$ cat src/rtl/pipe_ctrl.sv
// pipe_ctrl: pipeline hazard / stall / flush controller with saturating perf counters
// Ports:
//   clock, reset                 rising-edge clock, synchronous active-high reset
//   id_rs, id_rt, id_use_rs/rt   ID source registers and their use flags
//   id_branch, branch_taken      ID compares operands / ID redirect resolved taken
//   ex_rd, ex_regwrite, ex_memread   EX destination and write/load flags
//   mem_rd, mem_memread          MEM destination and load flag
//   imem_ready                   instruction word valid for current PC
//   dmem_req, dmem_ready         MEM data access pending / complete
//   *_enable                     stage register load enables
//   ifid_flush, idex_bubble      nop insertion into IF/ID and ID/EX
//   pc_redirect                  PC mux selects branch target
//   busy                         multi-cycle hazard stall in progress
//   stall_cnt, flush_cnt         saturating performance counters
module pipe_ctrl (
    input  logic        clock,
    input  logic        reset,
    input  logic [4:0]  id_rs,
    input  logic [4:0]  id_rt,
    input  logic        id_use_rs,
    input  logic        id_use_rt,
    input  logic        id_branch,
    input  logic        branch_taken,
    input  logic [4:0]  ex_rd,
    input  logic        ex_regwrite,
    input  logic        ex_memread,
    input  logic [4:0]  mem_rd,
    input  logic        mem_memread,
    input  logic        imem_ready,
    input  logic        dmem_req,
    input  logic        dmem_ready,
    output logic        pc_enable,
    output logic        ifid_enable,
    output logic        idex_enable,
    output logic        exmem_enable,
    output logic        memwb_enable,
    output logic        ifid_flush,
    output logic        idex_bubble,
    output logic        pc_redirect,
    output logic        busy,
    output logic [15:0] stall_cnt,
    output logic [15:0] flush_cnt
);
    localparam logic [0:0] RUN    = 1'b0;
    localparam logic [0:0] HSTALL = 1'b1;

    logic [0:0]  r_state;
    logic [1:0]  r_rem;
    logic [15:0] r_stall_cnt;
    logic [15:0] r_flush_cnt;

    logic [0:0]  w_state;
    logic [1:0]  w_rem;
    logic        w_ex_hit;
    logic        w_mem_hit;
    logic [1:0]  w_need;
    logic        w_freeze;
    logic        w_run;
    logic        w_haz;
    logic        w_redir;
    logic        w_fwait;
    logic [0:0]  w_state_nxt;
    logic [1:0]  w_rem_nxt;

    // while reset is asserted the outputs reflect the post-reset state
    assign w_state = reset ? RUN : r_state;
    assign w_rem   = reset ? 2'd0 : r_rem;

    assign w_ex_hit  = ex_regwrite & (ex_rd != 5'd0) &
                       ((id_use_rs & (ex_rd == id_rs)) | (id_use_rt & (ex_rd == id_rt)));
    assign w_mem_hit = mem_memread & (mem_rd != 5'd0) &
                       ((id_use_rs & (mem_rd == id_rs)) | (id_use_rt & (mem_rd == id_rt)));

    // load feeding a branch compare needs two bubbles, other hazards one
    assign w_need = (id_branch & w_ex_hit & ex_memread) ? 2'd2 :
                    ((w_ex_hit & ex_memread) | (id_branch & w_ex_hit) | (id_branch & w_mem_hit)) ? 2'd1 :
                    2'd0;

    assign w_freeze = dmem_req & ~dmem_ready;
    assign w_run    = ~w_freeze & (w_state == RUN) & (w_need == 2'd0);
    assign w_haz    = ~w_freeze & ((w_state == HSTALL) | (w_need != 2'd0));
    // a taken branch beats a fetch wait: fetch restarts at the target
    assign w_redir  = w_run & branch_taken;
    assign w_fwait  = w_run & ~branch_taken & ~imem_ready;

    assign pc_enable    = ~w_freeze & ~w_haz & ~w_fwait;
    assign ifid_enable  = ~w_freeze & ~w_haz;
    assign idex_enable  = ~w_freeze;
    assign exmem_enable = ~w_freeze;
    assign memwb_enable = ~w_freeze;
    assign ifid_flush   = w_redir | w_fwait;
    assign idex_bubble  = w_haz;
    assign pc_redirect  = w_redir;
    assign busy         = (w_state == HSTALL);
    assign stall_cnt    = reset ? 16'd0 : r_stall_cnt;
    assign flush_cnt    = reset ? 16'd0 : r_flush_cnt;

    always_comb begin
        w_state_nxt = w_state;
        w_rem_nxt   = w_rem;
        if (!w_freeze) begin
            if (w_state == HSTALL) begin
                w_state_nxt = (w_rem == 2'd1) ? RUN : HSTALL;
                w_rem_nxt   = w_rem - 2'd1;
            end else if (w_need == 2'd2) begin
                w_state_nxt = HSTALL;
                w_rem_nxt   = 2'd1;
            end
        end
    end

    always_ff @(posedge clock) begin
        if (reset) begin
            r_state     <= RUN;
            r_rem       <= 2'd0;
            r_stall_cnt <= 16'd0;
            r_flush_cnt <= 16'd0;
        end else begin
            r_state <= w_state_nxt;
            r_rem   <= w_rem_nxt;
            if (!pc_enable && r_stall_cnt != 16'hFFFF)
                r_stall_cnt <= r_stall_cnt + 16'd1;
            if (pc_redirect && r_flush_cnt != 16'hFFFF)
                r_flush_cnt <= r_flush_cnt + 16'd1;
        end
    end
endmodule

$ cat config.mk
export PLATFORM = ihp-sg13g2
export DESIGN_NAME = pipe_ctrl
export DESIGN_NICKNAME = d
export VERILOG_FILES = /design/src/rtl/pipe_ctrl.sv
export SDC_FILE = /design/constraint.sdc
export NUM_CORES = 1
export LEC_CHECK = 0
export ABC_AREA = 0
export BUFFER_PORTS_ARGS = -buffer_cell sg13g2_buf_4
export CORE_ASPECT_RATIO = 0.5
export CORE_UTILIZATION = 30
export CTS_BUF_LIST = sg13g2_buf_2 sg13g2_buf_4 sg13g2_buf_8
export DETAILED_ROUTE_END_ITERATION = 8
export GPL_TIMING_DRIVEN = 1
export PLACE_DENSITY = 0.51
export SLEW_MARGIN = 20
export SYNTH_ARGS = -nofsm -noshare
export SYNTH_HDL_FRONTEND = slang
export SYNTH_SLANG_ARGS = --single-unit
$ cat constraint.sdc
create_clock -name clock -period 1.84 [get_ports clock]
set_clock_uncertainty 0.2 [all_clocks]
set_input_delay 0.276 -clock clock [delete_from_list [all_inputs] [get_ports clock]]
set_output_delay 0.276 -clock clock [all_outputs]
set_load 0.01 [all_outputs]
==> flow_metrics.py, run 1 <==
metrics = {
    "yosys": {
        "postSynthCellCount": 295,
        "synth.yosys.warnings": 1,
        "synth.largest_area_cell": "dfrbpq_1",
        "synth.lib_cells_used.distinct": 33,
        "post_synth_main_area_contributors": "dfrbpq_1, nor2_1, mux2_1, xor2_1, o21ai_1",
        "synthesis.area_per_instance_sq_um": 14.68,
        "synth_seq_area_share_pct": 39.59,
        "synthesis.area_sq_um": 4331,
        "synth.top_cell.area_share_pct": 39.59,
        "synth-seq-cells": 35,
        "synth_top_flop_cell": "dfrbpq_1",
    },
    "power_and_ir_drop": {
        "ir_worst_vdd_mv": 4.855,
        "static-leakage-power_nw": 532.8,
        "power.density_nw_per_um2": 300.8,
    },
    "die": {
        "fp.dieArea_sq_um": 24580,
        "ios": 73,
        "num_rows": 22,
        "num_tap_cells": 0,
        "die_w_microns": 204.9,
        "die_height_microns": 120.0,
        "start_util_pct": 30.74,
        "core_sq_um": 14090,
    },
    "cts": {
        "cts_root_buffer_type": "buf_8",
        "cts-root-to-sink-buffers": 2,
        "clock_latency_ns": 0.17,
        "tritoncts": "done",
        "clkSinkCount": 35,
        "numCtsBuffers": 9,
        "ctsHtreeMaxLevel": 3,
        "clk_pin_slew_worst_paths_ns": 0.03,
    },
    "outcome": {
        "outcome": "completed",
    },
    "worst_setup_path": {
        "rrSetupSlack_ns": 0.15,
        "critical_path_required_ns": 1.69,
        "end_kind": "register",
        "timing.critical_path.fanout_max": 7,
        "crit_path_launch_type": "input pin",
        "timing.rr.end": "r_stall_cnt[0]$_SDFFE_PP0P_",
        "worst_r2r_path_depth": 8,
        "critical_path.reg2reg.startpoint": "r_stall_cnt[3]$_SDFFE_PP0P_",
        "cp.arrival_ns": 1.59,
        "setup.worst_path.class": "in2reg",
    },
    "final_layout": {
        "most-common-layout-cells": "buf_4, nor2_1, dfrbpq_1, tiehi, buf_1",
        "stdcell_area_sq_um": 6091,
        "commonest_non_fill_non_tap_cell_in_the_layout": "buf_4",
        "n_antenna_cell": 0,
        "nFillCells": 886,
        "design.final.nets": 470,
        "area_growth_syn_to_layout_pct": 40.64,
        "drive_gt1_share_pct": 22.90,
    },
    "sta": {
        "pins_over_their_fanout_limit": 0,
        "achievable-frequency_mhz": 575.2,
        "tightestPinTransition_ns": 0.2227,
        "report.final.slew_viol_count": 0,
        "minimum_clock_period_ns": 1.738,
        "hold_viol": 0,
        "maxSlewHeadroom_pct": 91.12,
        "final_min_period_over_clock_period_pct": 94.48,
        "totalNegativeSetupSlack_ns": 0,
        "grt_setup_unrepaired": "yes",
        "final_setup_violating_endpoints": 0,
    },
    "min_path": {
        "min_delay_worst_endpoint": "r_flush_cnt[14]$_SDFFE_PP0P_",
        "holdCritStartpoint": "r_flush_cnt[14]$_SDFFE_PP0P_",
        "worst_hold_path.num_cells": 2,
        "min-delay-path-class": "reg2reg",
    },
    "route": {
        "vias": 2322,
        "routed_wire_length_per_instance_microns": 21.27,
        "wirelength_microns": 9382,
        "detail-route-antenna-nets": 0,
        "viasPerCell": 5.265,
        "detailedRoute.firstIterationViolations": 100,
        "remaining_drc_errors": 0,
        "detail_route.first_pass.iterations": 4,
    },
    "place": {
        "io_buffer_count": 72,
        "gp_congestion": 0.5089,
        "hpwlAfterDp_microns": 7712,
        "placement.cell_area_sq_um": 5764,
    },
    "global_routing": {
        "grt_remaining_overflow": 0,
        "antenna_found_initial": 0,
        "first_global_vias": 2410,
        "first_pass_grt_wire_length_microns": 15020,
        "gr-usage-all-layers_pct": 5.323,
        "grt_max_degree": 9,
    },
    "job": {
        "cap_violations": 0,
    },
}
[stage by stage]
stage | setup WS, ns | total power [W] | utilization, % | hold slack, ns | cells
after global routing | -0.02606 | 0.001906 | 43.23 | 0.1398 | 441
after floorplan | 0.1099 | 0.001154 | - | 0.08577 | 329
after CTS | 0.003012 | 0.001851 | 42.78 | 0.1155 | 438
after detailed placement | -0.1315 | 0.001244 | 40.91 | 0.1070 | 422
final | 0.1016 | 0.001832 | 43.23 | 0.1155 | 441
after global placement | -0.06721 | 0.001242 | 40.91 | 0.1015 | 422
[worst max path at each step]
stage / start / endpoint / slack (ns) / depth (start not counted)
2_1_floorplan: id_rt[1] / r_stall_cnt[12]$_SDFFE_PP0P_ / 0.11 / 9
3_3_place_gp: id_rt[1] / r_stall_cnt[12]$_SDFFE_PP0P_ / -0.07 / 10
3_5_place_dp: id_rt[1] / r_stall_cnt[1]$_SDFFE_PP0P_ / -0.13 / 11
4_1_cts: id_rt[1] / pc_enable / 0.003 / 10
5_1_grt: id_rt[3] / r_stall_cnt[5]$_SDFFE_PP0P_ / -0.03 / 12
6_report: id_rt[3] / r_stall_cnt[3]$_SDFFE_PP0P_ / 0.10 / 12
[cell usage after synthesis, drive strengths merged, types with 4 or more instances]
library cell	n
nor2	41
nor4	10
nand4	5
and4	4
nand2b	4
a21oi	13
inv	25
o21ai	19
mux2	13
xor2	16
nor2b	18
dfrbpq	35
or3	9
buf	13
nor3	16
xnor2	5
and2	8
nand3	10
a22oi	4
nand2	13
[power by group]
group | internal (W) | switching, W
combinational | 0.0000977 | 0.0000963
clock | 0.000367 | 0.000224
sequential | 0.00104 | 0.00000531
[routing by layer]
metal | part of all wire [%] | global-route usage [%] | wire [microns] | vias up
Metal1 | - | - | - | 1287
Metal2 | 56 | 13.16 | 5214 | 1017
Metal3 | 44 | 8.694 | 4108 | 18
Metal4 | 0.64 | 0 | 60 | 0
Metal5 | 0 | 0 | 0 | -
[timing repair]
item                                    4_1_cts  5_1_grt
endpoints found under the setup margin        3       15
resized for setup                             2        5
setup buffers                                 2        5
hold buffers                                  0        0
pin swaps                                     1       13
[state kept, by name, indices dropped and copies added (netlist names)]
name	cells
r_rem	2
r_flush_cnt	16
r_stall_cnt	16
r_state	1
[final cells by class]
cell class                 instances  area, sq um  area share (%)
sequential                        35         1715           28.15
clock inverter                     5        27.22          0.4468
timing repair buffer             111         1364           22.40
tie                               35        254.0           4.170
clock buffer                       9        212.3           3.485
inverter                          25        148.8           2.443
multi-input combinational        221         2370           38.90
[kinds of logic after synthesis]
logic type / after synthesis / synth area share (%)
and+or+nand+nor: 145 / 31.42
DFF: 35 / 39.59
xor gates and xnor gates: 21 / 7.038
AOI/OAI and AO/OA: 42 / 9.590
muxes: 13 / 5.446
buffers and inverters: 38 / 6.745
other: 1 / 0.1676
[worst max-delay path: stages]
cell     delay [ns]
buf_4          0.06
xor2_1         0.11
nor4_2         0.17
a22oi_1        0.11
o21ai_1        0.16
buf_2          0.12
buf_1          0.06
buf_1          0.06
o21ai_1        0.10
buf_2          0.14
or3_1          0.14
a21oi_1        0.07
Power figures use the tool's default switching activity.
==> inputs of run 2 (changes only) <==
Settings changed: PLACE_DENSITY 0.51 to 0.53.
==> run 2 against run 1 <==
Sequential share of layout area shrank 0.12 points. Clock power is essentially flat. Worst hold slack lost 0.0015 ns. Routed wire length shrank 1.1%. Largest cell class unchanged. Critical path depth shrank 1. Via count shrank 0.95%. Maximum frequency shrank 1.5%. Critical path type is now in2out. Core utilization grew 0.18 points. Combinational power is essentially flat. Count of clock-buffer cells in the layout is the same.
==> flow_metrics.py, run 2 (synthesis results as in run 1) <==
metrics = {
    "outcome": {
        "outcome": "completed",
    },
    "sta": {
        "final_setup_violating_endpoints": 0,
        "achievable-frequency_mhz": 566.4,
        "grt_setup_unrepaired": "yes",
        "maxSlewHeadroom_pct": 90.22,
        "pins_over_their_fanout_limit": 0,
        "setup_ws_ns": 0.07457,
        "tightestPinTransition_ns": 0.2453,
        "final_min_period_over_clock_period_pct": 95.95,
        "hold_viol": 0,
        "minimum_clock_period_ns": 1.765,
        "totalNegativeSetupSlack_ns": 0,
        "report.final.slew_viol_count": 0,
    },
    "cts": {
        "clock_latency_ns": 0.17,
        "cts_root_buffer_type": "buf_8",
        "ctsHtreeMaxLevel": 3,
        "clk_pin_slew_worst_paths_ns": 0.03,
        "cts-root-to-sink-buffers": 2,
        "numCtsBuffers": 9,
        "clkSinkCount": 35,
        "tritoncts": "done",
    },
    "route": {
        "detail_route.first_pass.iterations": 4,
        "detailedRoute.firstIterationViolations": 101,
        "viasPerCell": 5.180,
        "wirelength_microns": 9283,
        "vias": 2300,
        "detail-route-antenna-nets": 0,
        "remaining_drc_errors": 0,
        "routed_wire_length_per_instance_microns": 20.91,
    },
    "worst_setup_path": {
        "timing.rr.end": "r_flush_cnt[5]$_SDFFE_PP0P_",
        "timing.critical_path.fanout_max": 4,
        "rrSetupSlack_ns": 0.17,
        "cp.arrival_ns": 1.29,
        "crit_path_launch_type": "input pin",
        "critical_path.reg2reg.startpoint": "r_flush_cnt[3]$_SDFFE_PP0P_",
        "critical_path_required_ns": 1.36,
        "setup.worst_path.class": "in2out",
        "end_kind": "primary output",
        "worst_r2r_path_depth": 9,
    },
    "final_layout": {
        "most-common-layout-cells": "buf_4, nor2_1, dfrbpq_1, tiehi, buf_1",
        "drive_gt1_share_pct": 23.42,
        "n_antenna_cell": 0,
        "commonest_non_fill_non_tap_cell_in_the_layout": "buf_4",
        "stdcell_count": 444,
        "biggestRegsByFlops": "r_flush_cnt: 16 flops, r_stall_cnt: 16 flops, r_rem: 2 flops",
        "utilization_pct": 43.41,
        "multiInputGateArea_sq_um": 2379,
        "layout.area.seq_sq_um": 1715,
        "design.final.nets": 473,
        "area_growth_syn_to_layout_pct": 41.22,
        "nFillCells": 871,
    },
    "min_path": {
        "holdCritStartpoint": "r_flush_cnt[11]$_SDFFE_PP0P_",
        "worst_hold_path.num_cells": 2,
        "min_delay_worst_endpoint": "r_flush_cnt[11]$_SDFFE_PP0P_",
        "min-delay-path-class": "reg2reg",
    },
    "die": {
        "die_w_microns": 204.9,
        "start_util_pct": 30.74,
        "die_height_microns": 120.0,
        "num_rows": 22,
        "num_tap_cells": 0,
        "ios": 73,
        "fp.dieArea_sq_um": 24580,
        "core_sq_um": 14090,
    },
    "job": {
        "cap_violations": 0,
    },
    "global_routing": {
        "gr-usage-all-layers_pct": 5.279,
        "grt_remaining_overflow": 0,
        "first_global_vias": 2387,
        "antenna_found_initial": 0,
        "grt_max_degree": 9,
        "first_pass_grt_wire_length_microns": 14990,
    },
    "power_and_ir_drop": {
        "post-layout-total-power_w": 0.001834,
        "ir_worst_vdd_mv": 5.346,
        "static-leakage-power_nw": 533.0,
        "power.density_nw_per_um2": 299.9,
    },
    "place": {
        "place_worst_setup_slack_ns": -0.08775,
        "gp_congestion": 0.4630,
        "io_buffer_count": 72,
        "post-place-cells": 426,
        "hpwlAfterDp_microns": 7813,
    },
}
## run 2: cell types whose count changed in the layout (fill, tap and decap cells not counted), sizes merged
cell / change
buf: +3
## run 2: critical path, stage by stage
cell     delay (ns)
buf_4          0.08
xor2_1         0.12
nor4_2         0.07
a22oi_1        0.12
buf_2          0.11
nor2_2         0.04
buf_1          0.08
nor3_1         0.10
buf_2          0.11
and2_1         0.09
buf_4          0.09
## run 2: cell type report
| type | count | share of cell area (%) |
|---|---|---|
| multi-input cells | 221 | 38.89 |
| flip-flops and latches | 35 | 28.03 |
| repair buffers | 114 | 22.57 |
| tie cells | 35 | 4.153 |
| clock buffers | 9 | 3.471 |
| inverters | 25 | 2.433 |
| clock inverters | 5 | 0.4450 |
## run 2: worst max-delay path by stage
stage	from	endpoint	depth (start not counted)	slack, ns
after floorplan	id_rt[1]	r_stall_cnt[12]$_SDFFE_PP0P_	9	0.11
after CTS	ex_rd[4]	pc_redirect	11	0.01
final	ex_rd[4]	ifid_flush	11	0.07
after global placement	mem_rd[1]	r_flush_cnt[12]$_SDFFE_PP0P_	10	-0.07
after detailed placement	id_rt[1]	r_stall_cnt[12]$_SDFFE_PP0P_	9	-0.09
after global routing	ex_rd[1]	pc_redirect	11	-0.02
## run 2: routing by layer
layer	track usage, %	wire [microns]	vias to the layer above
Metal1	-	-	1293
Metal2	13.59	5489	992
Metal3	8.218	3721	15
Metal4	0	73	0
Metal5	0	0	-
## run 2: timing repair
item                       4_1_cts  5_1_grt
setup buffers                    1        4
setup endpoints to repair        1       11
pin swaps                        1        7
cloned                           0        0
hold buffers                     0        0
resized for setup                1        8
## run 2: report_power, final
part / switching (W) / total (W) / internal (W)
Combinational: 0.0000974 / 0.000195 / 0.0000979
Sequential: 0.00000545 / 0.00105 / 0.00104
Clock: 0.000224 / 0.000592 / 0.000367
## run 2: per-stage QoR
step | area [sq um] | hold WS [ns]
floorplan | 4578 | 0.08577
global placement | 5782 | 0.09648
detailed placement | 5782 | 0.1046
CTS | 6031 | 0.1127
global route | 6116 | 0.1437
finish | 6116 | 0.1140
==> inputs of run 3 (changes only) <==
Settings changed: PLACE_DENSITY 0.53 to 0.61.
==> run 3 against run 2 <==
Global-route usage down 0.28 points. First-iteration DRC count down 22%. Critical path depth down 1. Final cell count up 0.23%. Flip-flop and latch count unchanged. Worst hold slack better by 0.0057 ns. Highest routed layer unchanged.
==> flow_metrics.py, run 3 (synthesis results as in run 1) <==
metrics = {
    "final_layout": {
        "area_growth_syn_to_layout_pct": 40.72,
        "drive_gt1_share_pct": 22.25,
        "design.final.nets": 474,
        "biggestRegsByFlops": "r_flush_cnt: 16 flops, r_stall_cnt: 16 flops, r_rem: 2 flops",
        "commonest_non_fill_non_tap_cell_in_the_layout": "buf_4",
        "most-common-layout-cells": "buf_4, nor2_1, buf_1, tiehi, dfrbpq_1",
        "utilization_pct": 43.25,
        "n_antenna_cell": 0,
    },
    "worst_setup_path": {
        "end_kind": "primary output",
        "setup.worst_path.class": "in2out",
        "cp.arrival_ns": 1.27,
        "rrSetupSlack_ns": 0.16,
        "critical_path_required_ns": 1.36,
        "crit_path_launch_type": "input pin",
        "timing.critical_path.fanout_max": 7,
    },
    "die": {
        "die_height_microns": 120.0,
        "die_w_microns": 204.9,
        "start_util_pct": 30.74,
        "fp.dieArea_sq_um": 24580,
        "num_tap_cells": 0,
        "num_rows": 22,
        "ios": 73,
        "core_sq_um": 14090,
    },
    "route": {
        "detailedRoute.firstIterationViolations": 79,
        "wirelength_microns": 8978,
        "detail-route-antenna-nets": 0,
        "remaining_drc_errors": 0,
        "detail_route.first_pass.iterations": 4,
        "vias": 2237,
        "routed_wire_length_per_instance_microns": 20.18,
        "viasPerCell": 5.027,
    },
    "sta": {
        "totalNegativeSetupSlack_ns": 0,
        "tightestPinTransition_ns": 0.2537,
        "hold_viol": 0,
        "final_setup_violating_endpoints": 0,
        "final_min_period_over_clock_period_pct": 95.00,
        "hold_slack_ns": 0.1197,
        "report.final.slew_viol_count": 0,
        "pins_over_their_fanout_limit": 0,
        "achievable-frequency_mhz": 572.1,
        "maxSlewHeadroom_pct": 89.88,
        "minimum_clock_period_ns": 1.748,
        "grt_setup_unrepaired": "yes",
    },
    "cts": {
        "clkSinkCount": 35,
        "cts-root-to-sink-buffers": 2,
        "tritoncts": "done",
        "numCtsBuffers": 9,
        "clk_pin_slew_worst_paths_ns": 0.03,
        "cts_root_buffer_type": "buf_8",
        "clock_latency_ns": 0.17,
        "hold_buffers": 0,
        "ctsHtreeMaxLevel": 3,
    },
    "place": {
        "gp_congestion": 0.5501,
        "io_buffer_count": 72,
        "hpwlAfterDp_microns": 7457,
    },
    "global_routing": {
        "grt_max_degree": 9,
        "antenna_found_initial": 0,
        "gr-usage-all-layers_pct": 4.996,
        "grt_remaining_overflow": 0,
        "first_global_vias": 2314,
        "first_pass_grt_wire_length_microns": 13990,
    },
    "outcome": {
        "outcome": "completed",
    },
    "power_and_ir_drop": {
        "ir_worst_vdd_mv": 4.170,
        "static-leakage-power_nw": 527.8,
        "post-layout-total-power_w": 0.001819,
        "power.density_nw_per_um2": 298.4,
    },
    "job": {
        "cap_violations": 0,
    },
    "min_path": {
        "min-delay-path-class": "reg2reg",
    },
}
run 3: cell type report:
type	instances	area, sq um
timing repair buffer	115	1384
sequential	35	1720
clock inverter	5	27.22
tie	35	254.0
clock buffer	9	212.3
multi-input combinational	221	2348
fill	908	7996
inverter	25	148.8
run 3: worst max-delay path: stages:
cell	delay [ns]
buf_4	0.07
nor4_1	0.16
a21oi_1	0.13
o21ai_1	0.09
buf_1	0.11
o21ai_1	0.07
or2_2	0.18
inv_8	0.04
buf_1	0.07
buf_4	0.08
run 3: timing repair:
action	CTS	global route
endpoints found under the hold margin	0	0
resized for setup	0	9
setup buffers	0	8
endpoints found under the setup margin	0	9
run 3: where the power goes:
part           switching, W  internal (W)  total, W
Clock              0.000214      0.000367  0.000581
Combinational     0.0000929     0.0000978  0.000191
Sequential       0.00000534       0.00104   0.00105
run 3: worst paths after layout:
path	start	endpoint	depth (start not counted)
worst max-delay path	ex_rd[3]	pc_enable	10
worst min register to register	r_flush_cnt[11]$_SDFFE_PP0P_	r_flush_cnt[11]$_SDFFE_PP0P_	2
worst max register to register	r_stall_cnt[3]$_SDFFE_PP0P_	r_stall_cnt[0]$_SDFFE_PP0P_	8
worst min-delay path	r_flush_cnt[11]$_SDFFE_PP0P_	r_flush_cnt[11]$_SDFFE_PP0P_	2
run 3: metrics by stage:
stage	worst slack, ns	instance area, sq um	std cells
final	0.09199	6095	445
after global routing	-0.03436	6095	445
after CTS	0.01179	5989	437
after detailed placement	-0.05864	5750	423
after global placement	-0.05008	5750	423
after floorplan	0.1099	4578	329
run 3: layer usage:
metal   global-route usage (%)  routed length [microns]  vias up
Metal1                       -                        -     1297
Metal2                   12.03                     4825      920
Metal3                   8.400                     4067       20
Metal4                       0                       85        0
Metal5                       0                        0        -
